<file path="src/rtl/led_count_sequencer.sv">
// LED-counter sequencer: waits for PLL lock, settles, then steps a WIDTH-bit
// up/down count on a prescaled single-cycle tick and drives a one-hot LED vector.
module led_count_sequencer #(
    parameter int DIV_MAX    = 12000000,
    parameter int SETTLE_CYC = 1024,
    parameter int WIDTH      = 4
) (
    input  logic                    clk,
    input  logic                    reset,
    input  logic                    lock,
    input  logic                    direction,
    input  logic                    hold,
    output logic [WIDTH-1:0]        count,
    output logic [(2**WIDTH)-1:0]   led,
    output logic                    tick,
    output logic                    dir_q,
    output logic [1:0]              state
);

    localparam int LED_W = 2**WIDTH;
    localparam int PW    = $clog2(DIV_MAX);
    localparam int SW    = $clog2(SETTLE_CYC + 1);

    localparam logic [PW-1:0]    PRESC_LAST  = PW'(DIV_MAX - 1);
    localparam logic [PW-1:0]    PRESC_ONE   = PW'(1);
    localparam logic [SW-1:0]    SETTLE_LAST = SW'(SETTLE_CYC - 1);
    localparam logic [SW-1:0]    SETTLE_ONE  = SW'(1);
    localparam logic [WIDTH-1:0] COUNT_ONE   = WIDTH'(1);
    localparam logic [LED_W-1:0] LED_ONE     = LED_W'(1);

    typedef enum logic [1:0] {
        WAIT_LOCK = 2'd0,
        SETTLE    = 2'd1,
        RUN       = 2'd2,
        HOLD      = 2'd3
    } state_t;

    state_t state_q, state_d;

    logic lock_meta, lock_s;
    logic dir_meta, dir_s;
    logic hold_meta, hold_s;

    logic [PW-1:0]    presc_q, presc_d;
    logic [SW-1:0]    settle_q, settle_d;
    logic [WIDTH-1:0] count_d;
    logic             dir_d;
    logic             tick_d;
    logic [LED_W-1:0] led_d;

    // Two-flop synchronizers for the asynchronous board inputs.
    // NOTE: sequential state uses non-blocking assignments so every flop samples pre-edge values.
    always_ff @(posedge clk or negedge reset) begin
        if (!reset) begin
            lock_meta <= 1'b0;
            lock_s    <= 1'b0;
            dir_meta  <= 1'b0;
            dir_s     <= 1'b0;
            hold_meta <= 1'b0;
            hold_s    <= 1'b0;
        end else begin
            lock_meta <= lock;
            lock_s    <= lock_meta;
            dir_meta  <= direction;
            dir_s     <= dir_meta;
            hold_meta <= hold;
            hold_s    <= hold_meta;
        end
    end

    always_ff @(posedge clk or negedge reset) begin
        if (!reset) state_q <= WAIT_LOCK;
        else        state_q <= state_d;
    end

    // Lock loss dominates hold, which dominates the tick.
    // NOTE: every combinational output gets a default first, so no path infers a latch.
    always_comb begin
        state_d = state_q;
        unique case (state_q)
            WAIT_LOCK: if (lock_s) state_d = SETTLE;
            SETTLE: begin
                if (!lock_s)                    state_d = WAIT_LOCK;
                else if (settle_q == SETTLE_LAST) state_d = RUN;
            end
            RUN: begin
                if (!lock_s)     state_d = WAIT_LOCK;
                else if (hold_s) state_d = HOLD;
            end
            HOLD: begin
                if (!lock_s)      state_d = WAIT_LOCK;
                else if (!hold_s) state_d = RUN;
            end
            default: state_d = WAIT_LOCK;
        endcase
    end

    always_comb begin
        presc_d  = presc_q;
        settle_d = '0;
        count_d  = count;
        dir_d    = dir_q;
        tick_d   = 1'b0;
        unique case (state_q)
            WAIT_LOCK: presc_d = '0;
            SETTLE: begin
                presc_d = '0;
                if (state_d == SETTLE) settle_d = settle_q + SETTLE_ONE;
            end
            RUN: begin
                if (state_d == RUN) begin
                    if (presc_q == PRESC_LAST) begin
                        presc_d = '0;
                        tick_d  = 1'b1;
                        dir_d   = dir_s;
                        count_d = dir_q ? count + COUNT_ONE : count - COUNT_ONE;
                    end else begin
                        presc_d = presc_q + PRESC_ONE;
                    end
                end else if (state_d == WAIT_LOCK) begin
                    presc_d = '0;
                end
            end
            HOLD: if (state_d == WAIT_LOCK) presc_d = '0;
            default: presc_d = '0;
        endcase
        // Decoding the next count keeps led and count changing on the same edge.
        led_d = (state_d == RUN || state_d == HOLD) ? (LED_ONE << count_d) : '0;
    end

    always_ff @(posedge clk or negedge reset) begin
        if (!reset) begin
            presc_q  <= '0;
            settle_q <= '0;
            count    <= '0;
            dir_q    <= 1'b1;
            tick     <= 1'b0;
            led      <= '0;
        end else begin
            presc_q  <= presc_d;
            settle_q <= settle_d;
            count    <= count_d;
            dir_q    <= dir_d;
            tick     <= tick_d;
            led      <= led_d;
        end
    end

    assign state = state_q;

endmodule

</file>
<file path="config.mk">
export PLATFORM = asap7
export DESIGN_NAME = led_count_sequencer
export DESIGN_NICKNAME = d
export VERILOG_FILES = /design/src/rtl/led_count_sequencer.sv
export SDC_FILE = /design/constraint.sdc
export NUM_CORES = 1
export LEC_CHECK = 0
export BUFFER_PORTS_ARGS = -buffer_cell BUFx2_ASAP7_75t_R
export CAP_MARGIN = 20
export CORE_UTILIZATION = 47
export CORNER = BC
export CTS_BUF_LIST = BUFx2_ASAP7_75t_R
export DETAILED_ROUTE_END_ITERATION = 8
export PLACE_DENSITY_LB_ADDON = 0.1
export SLEW_MARGIN = 0
export SYNTH_ARGS = -nofsm -noshare
export SYNTH_HDL_FRONTEND = slang
export SYNTH_SLANG_ARGS = --single-unit
</file>
<file path="constraint.sdc">
# times in ps, capacitances in fF
create_clock -name clk -period 300 [get_ports clk]
set_input_delay 15 -clock clk [delete_from_list [all_inputs] [get_ports clk]]
set_output_delay 15 -clock clk [all_outputs]
set_load 3 [all_outputs]
</file>
<file path="asap7_excerpts/config.mk">
# Excerpt of asap7/config.mk
# A value set with ?= is a default, which the design's own settings replace.
export DONT_USE_CELLS          = *x1p*_ASAP7* *xp*_ASAP7*
export DONT_USE_CELLS          += SDF* ICG*
export MIN_ROUTING_LAYER       ?= M2
export MIN_CLK_ROUTING_LAYER   ?= M4
export MAX_ROUTING_LAYER       ?= M7
</file>
<file path="asap7_excerpts/tech.lef">
# Excerpt of asap7/lef/asap7_tech_1x_201209.lef
LAYER M2
  TYPE ROUTING ;
  DIRECTION HORIZONTAL ;
  WIDTH 0.018 ;
  PITCH 0.045 0.036 ;
END M2
LAYER M3
  TYPE ROUTING ;
  DIRECTION VERTICAL ;
  PITCH 0.036 ;
  WIDTH 0.018 ;
END M3
LAYER M4
  TYPE ROUTING ;
  DIRECTION HORIZONTAL ;
  PITCH 0.048 ;
  WIDTH 0.024 ;
END M4
LAYER M5
  TYPE ROUTING ;
  DIRECTION VERTICAL ;
  PITCH 0.048 ;
  WIDTH 0.024 ;
END M5
LAYER M6
  TYPE ROUTING ;
  DIRECTION HORIZONTAL ;
  PITCH 0.064 ;
  WIDTH 0.032 ;
END M6
LAYER M7
  TYPE ROUTING ;
  DIRECTION VERTICAL ;
  PITCH 0.064 ;
  WIDTH 0.032 ;
  TYPE ROUTING ;
  DIRECTION VERTICAL ;
END M7
# Excerpt of asap7/lef/asap7sc7p5t_28_R_1x_220121a.lef
SITE asap7sc7p5t
  CLASS CORE ;
  SIZE 0.054 BY 0.270 ;
END asap7sc7p5t
</file>
<file path="asap7_excerpts/setRC.tcl">
# Excerpt of asap7/setRC.tcl
# kohm/um and fF/um, for estimates until the routed wires are extracted.
set_layer_rc -layer M2 -resistance 4.62311E-02 -capacitance 1.84542E-01
set_layer_rc -layer M3 -resistance 3.63251E-02 -capacitance 1.53955E-01
set_layer_rc -layer M4 -resistance 2.03083E-02 -capacitance 1.89434E-01
set_layer_rc -layer M5 -resistance 1.93005E-02 -capacitance 1.71593E-01
set_layer_rc -layer M6 -resistance 1.18619E-02 -capacitance 1.76146E-01
set_layer_rc -layer M7 -resistance 1.25311E-02 -capacitance 1.47030E-01
set_wire_rc -signal -resistance 3.23151E-02 -capacitance 1.73323E-01
set_wire_rc -clock -resistance 5.13971E-02 -capacitance 1.44549E-01
</file>
<file path="asap7_excerpts/cells.lib">
/* Excerpt of the cell library that the flow read, with its values unchanged. Cells: for some kinds
   of gate, the type with the most instances after synthesis of the first run. It also covers part
   of the worst setup path after layout of the first run. Delay tables are given for some arcs of
   that path. The other tables are samples, cut to their first index points. All files have the
   units and conditions of the first. Everything else is left out. */
/* asap7/lib/NLDM/asap7sc7p5t_AO_RVT_FF_nldm_211120.lib.gz */
library (asap7sc7p5t_AO_RVT_FF_nldm_211120) {
  delay_model : table_lookup;
  capacitive_load_unit (1,ff);
  leakage_power_unit : "1pW";
  time_unit : "1ps";
  voltage_unit : "1V";
  nom_temperature : 0;
  nom_voltage : 0.77;
  operating_conditions (PVT_0P77V_0C) {
    process : 1;
    temperature : 0;
    voltage : 0.77;
  }
  cell (AO21x1_ASAP7_75t_R) {
    area : 0.08748;
    leakage_power () {
      value : 82.0151;
    }
    pin (Y) {
      direction : output;
      function : "(A1 * A2) + (B)";
    }
    pin (A1) {
      direction : input;
      capacitance : 0.620008;
      rise_capacitance : 0.620008;
      fall_capacitance : 0.611597;
    }
    pin (A2) {
      direction : input;
      capacitance : 0.634173;
      rise_capacitance : 0.634173;
      fall_capacitance : 0.634001;
    }
    pin (B) {
      direction : input;
      capacitance : 0.634463;
      rise_capacitance : 0.626818;
      fall_capacitance : 0.634463;
    }
  }
}
/* asap7/lib/NLDM/asap7sc7p5t_INVBUF_RVT_FF_nldm_220122.lib.gz */
library (asap7sc7p5t_INVBUF_RVT_FF_nldm_211120) {
  cell (INVx1_ASAP7_75t_R) {
    area : 0.04374;
    leakage_power () {
      value : 32.6162;
    }
    pin (Y) {
      direction : output;
      function : "!A";
    }
    pin (A) {
      direction : input;
      capacitance : 0.683716;
      rise_capacitance : 0.683678;
      fall_capacitance : 0.683716;
    }
  }
}
/* asap7/lib/NLDM/asap7sc7p5t_SIMPLE_RVT_FF_nldm_211120.lib.gz */
library (asap7sc7p5t_SIMPLE_RVT_FF_nldm_250407) {
  lu_table_template (delay_template_7x7) {
    variable_1 : input_net_transition;
    variable_2 : total_output_net_capacitance;
  }
  cell (AND2x2_ASAP7_75t_R) {
    area : 0.08748;
    cell_leakage_power : 91.3895;
    leakage_power () {
      value : 91.3895;
    }
    pin (Y) {
      direction : output;
      function : "(A * B)";
    }
    pin (A) {
      direction : input;
      capacitance : 0.565527;
      rise_capacitance : 0.565527;
      fall_capacitance : 0.554236;
    }
    pin (B) {
      direction : input;
      capacitance : 0.577011;
      rise_capacitance : 0.576139;
      fall_capacitance : 0.577011;
    }
  }
  cell (AND3x2_ASAP7_75t_R) {
    area : 0.10206;
    pin (Y) {
      direction : output;
      function : "(A * B * C)";
      timing () {
        related_pin : "A";
        timing_sense : positive_unate;
        timing_type : combinational;
        cell_rise (delay_template_7x7) {
          index_1 ("5, 10, 20, 40, 80, 160, 320");
          index_2 ("1.44, 2.88, 5.76, 11.52, 23.04, 46.08, 92.16");
          values ( \
            "19.7908, 22.7188, 27.5813, 36.007, 51.625, 82.1707, 143.01", \
            "21.0839, 24.0122, 28.8687, 37.2853, 52.9175, 83.4654, 144.317", \
            "23.8646, 26.776, 31.6239, 40.0569, 55.6743, 86.2347, 147.083", \
            "28.2914, 31.2559, 36.2005, 44.7001, 60.3662, 90.9164, 151.755", \
            "34.4359, 37.4083, 42.3086, 50.8737, 66.7762, 97.4245, 158.276", \
            "42.8951, 46.0487, 51.075, 59.6349, 75.3844, 106.149, 167.247", \
            "54.5027, 57.9922, 63.3499, 72.1495, 87.9087, 118.352, 179.421" \
          );
        }
      }
    }
    pin (A) {
      direction : input;
      capacitance : 0.654126;
      rise_capacitance : 0.653265;
      fall_capacitance : 0.654126;
    }
    pin (B) {
      direction : input;
      capacitance : 0.612335;
      rise_capacitance : 0.612335;
      fall_capacitance : 0.60135;
    }
    pin (C) {
      direction : input;
      capacitance : 0.645518;
      rise_capacitance : 0.645518;
      fall_capacitance : 0.633676;
    }
  }
  cell (NOR2x1_ASAP7_75t_R) {
    area : 0.08748;
    cell_leakage_power : 45.8729;
    leakage_power () {
      value : 45.8729;
    }
    pin (Y) {
      direction : output;
      function : "(!A * !B)";
    }
    pin (A) {
      direction : input;
      capacitance : 1.08944;
      rise_capacitance : 1.05275;
      fall_capacitance : 1.08944;
    }
    pin (B) {
      direction : input;
      capacitance : 1.10419;
      rise_capacitance : 1.10419;
      fall_capacitance : 1.10223;
    }
  }
}
/* asap7/lib/NLDM/asap7sc7p5t_SEQ_RVT_FF_nldm_220123.lib */
library (asap7sc7p5t_SEQ_RVT_FF_nldm_220123) {
  lu_table_template (delay_template_7x7) {
    variable_1 : input_net_transition;
    variable_2 : total_output_net_capacitance;
  }
  power_lut_template (passive_power_template_7x1) {
    variable_1 : input_transition_time;
  }
  cell (DFFASRHQNx1_ASAP7_75t_R) {
    area : 0.37908;
    leakage_power () {
      value : 190.671;
    }
    pin (QN) {
      direction : output;
      function : "IQN";
      timing () {
        related_pin : "CLK";
        timing_sense : non_unate;
        timing_type : rising_edge;
        cell_fall (delay_template_7x7) {
          index_1 ("5, 10, 20, 40, 80, 160, 320");
          index_2 ("0.72, 1.44, 2.88, 5.76, 11.52, 23.04, 46.08");
          values ( \
            "36.5224, 40.4407, 46.7566, 56.3899, 71.9257, 99.6584, 153.253", \
            "38.0546, 41.9779, 48.2945, 57.9249, 73.4601, 101.169, 154.744", \
            "40.8568, 44.7739, 51.0991, 60.73, 76.2625, 103.966, 157.508", \
            "45.0069, 48.9207, 55.2367, 64.8754, 80.4174, 108.155, 161.747", \
            "50.5199, 54.4289, 60.7485, 70.3828, 85.9414, 113.695, 167.257", \
            "57.7569, 61.6462, 67.9493, 77.5765, 93.1119, 120.851, 174.49", \
            "66.8251, 70.6945, 76.9778, 86.5942, 102.135, 129.85, 183.41" \
          );
        }
      }
    }
    pin (CLK) {
      direction : input;
      capacitance : 0.503152;
      rise_capacitance : 0.503152;
      fall_capacitance : 0.502958;
      internal_power () {
        when : "(!D * !RESETN * !SETN * !QN)";
        rise_power (passive_power_template_7x1) {
          index_1 ("5, 10, 20");
          values ( \
            "0.3345, 0.32966, 0.324972" \
          );
        }
      }
    }
    pin (D) {
      direction : input;
      capacitance : 0.623429;
      rise_capacitance : 0.623429;
      fall_capacitance : 0.620511;
    }
    pin (RESETN) {
      direction : input;
      capacitance : 0.802909;
      rise_capacitance : 0.802909;
      fall_capacitance : 0.800303;
    }
    pin (SETN) {
      direction : input;
      capacitance : 1.16446;
      rise_capacitance : 1.16211;
      fall_capacitance : 1.16446;
    }
    ff (IQN,IQNN) {
      clear : "!SETN";
      clocked_on : "CLK";
      next_state : "!D";
      preset : "!RESETN";
    }
  }
}
</file>
# --- Cells and area after synthesis of the first run, for the excerpt's cell types ---
synth_cells_by_type:
  columns: ["lib_cell", "count", "area_um2"]
  rows:
  - ["DFFASRHQNx1", 65, 24.640]
  - ["INVx1", 47, 2.056]
  - ["NOR2x1", 30, 2.624]
  - ["AND2x2", 28, 2.449]
  - ["AO21x1", 24, 2.100]
  - ["AND3x2", 1, 0.102]
  - ["types not in the excerpt (33)", 173, 18.517]
  - ["total", 368, 52.488]

# --- Slew, load and delay along the final worst setup path of the first run ---
# Loads are pin plus wire capacitance. Wire resistance can move a delay away from a plain table lookup.
layout_path_start:
  path_type: "register to register"
  launch_clock_arrival_ps: 44.2
layout_arcs:
  columns: ["lib_cell", "arc", "edges", "input_wire_delay_ps", "in_slew_ps", "fanout", "output_load_fF", "cell_delay_ps"]
  rows:
  - ["DFFASRHQNx1", "CLK->QN", "rise->fall", 0.0, 21.5, 5, 4.63, 57.1]
  - ["OR5x1", "E->Y", "fall->fall", 0.2, 37.3, 5, 4.05, 47.4]
  - ["OR5x1", "E->Y", "fall->fall", 0.5, 29.9, 7, 6.99, 54.5]
  - ["OAI22x1", "B2->Y", "fall->rise", 1.1, 44.3, 2, 1.72, 21.8]
  - ["AND3x2", "A->Y", "rise->rise", 0.2, 27.2, 6, 5.05, 31.6]
  - ["AND5x1", "E->Y", "rise->rise", 1.1, 22.8, 1, 0.69, 31.1]
  - ["OR3x2", "B->Y", "rise->rise", 0.1, 12.6, 1, 0.77, 13.2]
layout_path_end:
  arrival_ps: 304.3
  required_ps: 332.8
  path_slack_ps: 28.5

==> results_dict.tcl, run 1 <==
set metrics [dict create \
    crit_buf_inv 0 \
    leakage_nw 29.26 \
    viasPerCell 6.803 \
    dieArea_um2 157.9 \
    cts.sinks 65 \
    finalCritPeriodShare 0.9048 \
    rsz0062_at_grt "false" \
    p_switching_w 0.0001382 \
    diodes 0 \
    intPower_w 0.0002428 \
    cts-root-buf "BUFx2" \
    vdd_drop_max_v 0.002244 \
    slew_headroom 0.4557 \
    dr.pass1.iters 2 \
    worst_path_dominant_cell_family "simple AND/OR/NAND/NOR gates" \
    ios 29 \
    htreeDepth 3 \
    synth-seq-cells 65 \
    wl_um 1003 \
    finalNetCount 485 \
    rows 38 \
    grt_overflow 0 \
    p_clk_frac 0.435 \
    coreArea_um2 108.0 \
    period_needed_ps 271.5 \
    path_clk_slew_ps 23 \
    die_x_um 12.57 \
    drv_slew 0 \
    ys_async_sr_fraction 1.000 \
    start_util 0.4858 \
    yosys_warnings 1 \
    worst_pin_slew_ps 174.2 \
    synthDistinctLibCells 39 \
    hp-class "primary input to asynchronous set/reset pin" \
    cts_tree "built" \
    ant_nets 0 \
    finalClockSkew_ps 4.377 \
    dp_hpwl_um 729.6 \
    hold_slack_ps 5.568 \
    p_seq_frac 0.493 \
    syn_area_um2 52.49 \
    crit_path_start_kind "flip-flop" \
    cts_resized 0 \
    ys_seq_area_frac 0.4694 \
    yosys.area.top_type_share 0.4694 \
    tns_ps 0 \
    cp.required_ps 333 \
    drc_errors 0 \
    max_stage_delay_ps 57 \
    synth-main-ff-cell "DFFASRHQNx1" \
    crit_type "flip-flop to flip-flop" \
    first_global_vias 3403 \
    total_power_w 0.0003810 \
    area_delta_synth_final_pct 16.61 \
    yosysTopAreaCell "DFFASRHQNx1" \
    p_comb_frac 0.071 \
    wire_per_inst_um 1.794 \
    drive_above_1_share 0.2754 \
    swShare 0.3627 \
    vias 3803 \
    gp_congestion 0.5551 \
    yosys-top-cells-area "DFFASRHQNx1 47%, NOR2x1 5.0%, AND2x2 4.7%" \
    netlist_instances 368 \
    powerDensity_mw_per_mm2 6224 \
    final-setup-viol-count 0 \
    hold_violations 0 \
    synth_area_per_cell_um2 0.1426 \
    end_kind "flip-flop" \
    die_h_um 12.57 \
    crit_arrival_ps 304 \
    maxCapViolations 0 \
    grtUsageTotal 0.07839 \
    grt_pass1_wl_um 1618 \
    path_max_fanout 7 \
    drt_iter0_drc 85 \
    cp_common_cell "OR5x1" \
    numCtsBuffers 9 \
    cts_hold_buf 11 \
    status "finished, final reports clean" \
    fmax_ghz 3.684 \
    portBuffers 28 \
    cts_max_path_buffers 2 \
    insertion_delay_ps 46 \
    critPathSlowestCell "DFFASRHQNx1" \
    path_cells "OR5x1, OR5x1, OAI22x1, AND3x2, AND5x1, OR3x2" \
    post-route-util 0.5665 \
    cts_setup_buffers 0 \
    grt_start_max_net_pins 49 \
]
## cell usage in the layout, fill, tap and decap left out, types with 6 or more instances in the layout
cell         count
XNOR2x2          7
AO21x1          24
TIEHIx1         65
XOR2x2           6
NOR2x1          30
INVx1           47
AND3x1          23
BUFx3            8
BUFx2           51
NAND2x1         15
OR5x1           11
DFFASRHQNx1     65
OR3x1           23
OR2x2            6
OAI21x1          7
AO32x1          14
AND2x2          28
## area by class of cell
cell class	count	area, µm²
clock buffer	10	0.7290
multi-input combinational	241	24.67
inverter	48	2.114
fill	578	46.83
sequential	65	24.64
timing repair buffer	49	3.689
tap	76	2.216
tie	65	2.843
clock inverter	5	0.3062
## kinds of logic after synthesis
| kind of cell | count (synthesis) | share of synthesized area |
|---|---|---|
| other | 1 | 0.0008333 |
| AND/OR/NAND/NOR | 160 | 0.2861 |
| XOR/XNOR | 13 | 0.03972 |
| flip-flops | 65 | 0.4694 |
| AO/OA/AOI/OAI | 67 | 0.1403 |
| buffers and inverters | 61 | 0.05972 |
| adder cells (fa/ha/maj) | 1 | 0.003889 |
## worst reg2reg max path, stage delays in order (launching register included)
cell         delay, ps
DFFASRHQNx1         57
OR5x1               48
OR5x1               55
OAI22x1             23
AND3x2              32
AND5x1              32
OR3x2               13
## metrics by stage
step / setup WS [ps] / cells / cell area, µm²
final: 28.55 / 559 / 61.21
after global routing: 20.83 / 559 / 61.21
after CTS: 29.77 / 557 / 61.06
after detailed placement: 33.09 / 531 / 59.22
after global placement: 35.48 / 531 / 59.22
after floorplan: 35.12 / 432 / 55.29
## flip-flops by register name, indices dropped and copies added (netlist names)
signal     count
dir_q          1
settle_q      11
led           16
dir_s          1
hold_meta      1
count          4
lock_meta      1
dir_meta       1
state          2
presc_q       24
tick           1
hold_s         1
lock_s         1
## path summary, 6_finish.rpt
path	startpoint	to	slack, ps	depth (start not counted)
max in group asynchronous	reset	presc_q[2]	202	3
min in group clk	direction	dir_meta	14	5
min	reset	presc_q[4]	6	2
max reg2reg	settle_q[0]	presc_q[21]	29	6
max	settle_q[0]	presc_q[21]	29	6
min reg2reg	lock_meta	lock_s	32	1
## routing by layer
metal	wire, µm	up-vias	GRT usage
M1	-	1428	-
M2	372	2145	0.1718
M5	26	0	0.02494
M3	524	200	0.1653
M7	0	-	0
M4	79	30	0.01948
M6	0	0	0
## Yosys cell counts, types with 2 or more instances
cell type and instances:
DFFASRHQNx1 65, INVx1 47, NOR2x1 30, AND2x2 28, AO21x1 24, AND3x1 23, OR3x1 23, NAND2x1 15
AO32x1 14, OR5x1 11, BUFx2 8, OAI21x1 7, XNOR2x2 7, OR2x2 6, XOR2x2 6, BUFx3 5
OA21x2 5, AND5x1 4, AO22x1 4, AOI21x1 4, OR4x1 4, AND4x1 3, OA211x2 3, OR3x4 3
OR4x2 3, AOI22x1 2, OR3x2 2
## power groups by stage
stage	Clock (W)	Combinational (W)	Sequential [W]
after detailed placement	0	0.0000233	0.000194
after global placement	0	0.0000232	0.000194
after CTS	0.000169	0.0000264	0.000188
after global routing	0.000179	0.0000290	0.000188
final	0.000166	0.0000271	0.000188
after floorplan	0	0.0000138	0.000194
No activity file was read; power rests on OpenSTA's default activity.
==> run 2: changes to the inputs <==
- ABC_AREA: not set -> 1
==> results_dict.tcl, run 2 <==
set metrics [dict create \
    synth-seq-cells 65 \
    crit_arrival_ps 314 \
    cts_resized 0 \
    yosys.area.top_type_share 0.4042 \
    period_needed_ps 281.2 \
    grtUsageTotal 0.07744 \
    ios 29 \
    synth_most_common_cell "INVx1" \
    slew_headroom 0.5103 \
    reg_top3 "presc_q x24, led x16, settle_q x11" \
    fmax_ghz 3.557 \
    largest_reg_flops 24 \
    total_power_w 0.0003966 \
    powerDensity_mw_per_mm2 5680 \
    ys_async_sr_fraction 1.000 \
    crit_path_start_kind "flip-flop" \
    multiInputGateArea_um2 32.15 \
    end_kind "flip-flop" \
    htreeDepth 3 \
    hp-class "primary input to asynchronous set/reset pin" \
    maxCapViolations 0 \
    insertion_delay_ps 47 \
    vias 4106 \
    netlist_instances 448 \
    dr.pass1.iters 4 \
    path_max_fanout 7 \
    status "finished, final reports clean" \
    cts_max_path_buffers 2 \
    numCtsBuffers 9 \
    grt_start_max_net_pins 45 \
    final-setup-viol-count 0 \
    worst_pin_slew_ps 156.7 \
    drive_above_1_share 0.1975 \
    leakage_nw 32.18 \
    hold_violations 0 \
    yosys-top-cells-area "DFFASRHQNx1 40%, NOR2x1 9.2%, NAND2x1 6.7%" \
    synth-main-ff-cell "DFFASRHQNx1" \
    drv_slew 0 \
    r2r_slack_ps 19 \
    dp_hpwl_um 780.4 \
    portBuffers 28 \
    synthTopCellsByCount "68 x INVx1, 65 x DFFASRHQNx1, 64 x NOR2x1" \
    diodes 0 \
    first_global_vias 3738 \
    start_util 0.4856 \
    gp_congestion 0.5308 \
    layout_commonest_cell "INVx1" \
    syn_area_um2 60.96 \
    drt_iter0_drc 74 \
    area_delta_synth_final_pct 14.54 \
    tns_ps 0 \
    ant_nets 0 \
    ys_seq_area_frac 0.4042 \
    vdd_drop_max_v 0.002112 \
    synthDistinctLibCells 27 \
    finalClockSkew_ps 5.296 \
    synth_area_per_cell_um2 0.1361 \
    place_inst 614 \
    path_clk_slew_ps 25 \
    top_register "presc_q" \
    layout_common_cells "68 x INVx1, 65 x DFFASRHQNx1, 65 x TIEHIx1, 64 x NOR2x1, 55 x BUFx2" \
    r2r_cells 9 \
    rsz0062_at_grt "false" \
    yosys_warnings 1 \
    r2r_start "presc_q[0]" \
    crit_type "flip-flop to flip-flop" \
    drc_errors 0 \
    seqCellArea_um2 24.64 \
    cts_tree "built" \
    cts.sinks 65 \
    cts-root-buf "BUFx2" \
    cp.required_ps 333 \
    timing.rr.end "presc_q[20]" \
    wl_um 1077 \
    die_x_um 13.39 \
    dieArea_um2 179.2 \
    finalNetCount 563 \
    grt_overflow 0 \
    rows 41 \
    fill_cells 727 \
    grt_pass1_wl_um 1773 \
    yosysTopAreaCell "DFFASRHQNx1" \
    die_h_um 13.39 \
    stdcell_count 644 \
    finalCritPeriodShare 0.9372 \
    coreArea_um2 125.5 \
    wire_per_inst_um 1.672 \
    viasPerCell 6.376 \
]
-- run 2: report_power, final --
| part | leakage [nW] | total [W] | switching (W) | internal [W] |
|---|---|---|---|---|
| sequential | 6.60 | 0.000189 | 0.00000277 | 0.000186 |
| combinational | 24.9 | 0.0000297 | 0.0000227 | 0.00000701 |
| clock | 0.696 | 0.000178 | 0.000117 | 0.0000611 |
-- run 2: cells by family after synthesis --
logic type	after synthesis	share of synthesized area
AND/OR/NAND/NOR	193	0.3188
AO/OA/AOI/OAI	88	0.1605
buffers and inverters	83	0.06769
flip-flops	65	0.4042
XOR/XNOR	17	0.04473
adder cells (fa/ha/maj)	1	0.003348
other	1	0.0007175
-- run 2: critical path: stages, from the launching register on --
cell and delay [ps]:
DFFASRHQNx1 57, NOR2x1 22, NAND2x1 28, NOR2x2 25
NAND2x1 28, NOR2x1 29, NAND3x1 27, XOR2x2 30
AOI21x1 8, OAI21x1 10
-- run 2: how the worst max path moves through the flow --
stage / from / endpoint / slack, ps
final: presc_q[0] / presc_q[20] / 19
after global routing: presc_q[0] / presc_q[20] / 8
after CTS: presc_q[0] / presc_q[20] / 20
after detailed placement: settle_q[0] / presc_q[21] / 26
after global placement: presc_q[0] / presc_q[20] / 26
after floorplan: settle_q[0] / led[12] / 49
-- run 2: final cells by class --
type,instances,share of cell area
Multi-Input combinational cell,299,0.4604
Sequential cell,65,0.3529
Timing Repair Buffer,49,0.05262
Inverter,68,0.04260
Tie cell,65,0.04072
Tap cell,82,0.03425
Clock buffer,13,0.01357
Clock inverter,3,0.002923
-- run 2: per-stage QoR --
| stage | cell area (µm²) | utilization | worst slack [ps] | hold WS [ps] |
|---|---|---|---|---|
| final | 69.82 | 0.5562 | 18.84 | 12.11 |
| after detailed placement | 67.65 | 0.5389 | 26.33 | 16.12 |
| after global placement | 67.65 | 0.5389 | 25.53 | 16.04 |
| after global routing | 69.82 | 0.5562 | 8.289 | 8.236 |
| after floorplan | 63.76 | - | 48.99 | -10.79 |
| after CTS | 69.75 | 0.5556 | 19.95 | 2.612 |
-- run 2: metal layers --
layer / wire [µm] / up-vias / part of all wire / track usage
M6: 0 / 0 / 0 / 0
M3: 533 / 168 / 0.49 / 0.1526
M7: 0 / - / 0 / 0
M2: 431 / 2320 / 0.40 / 0.1788
M5: 30 / 0 / 0.028 / 0.02888
M4: 82 / 27 / 0.076 / 0.02029
M1: - / 1591 / - / -
-- run 2: what timing repair did --
item,in CTS,in global routing
hold buffers,13,1
endpoints found under the setup margin,0,0
hold endpoints to repair,33,1
setup buffers,0,0
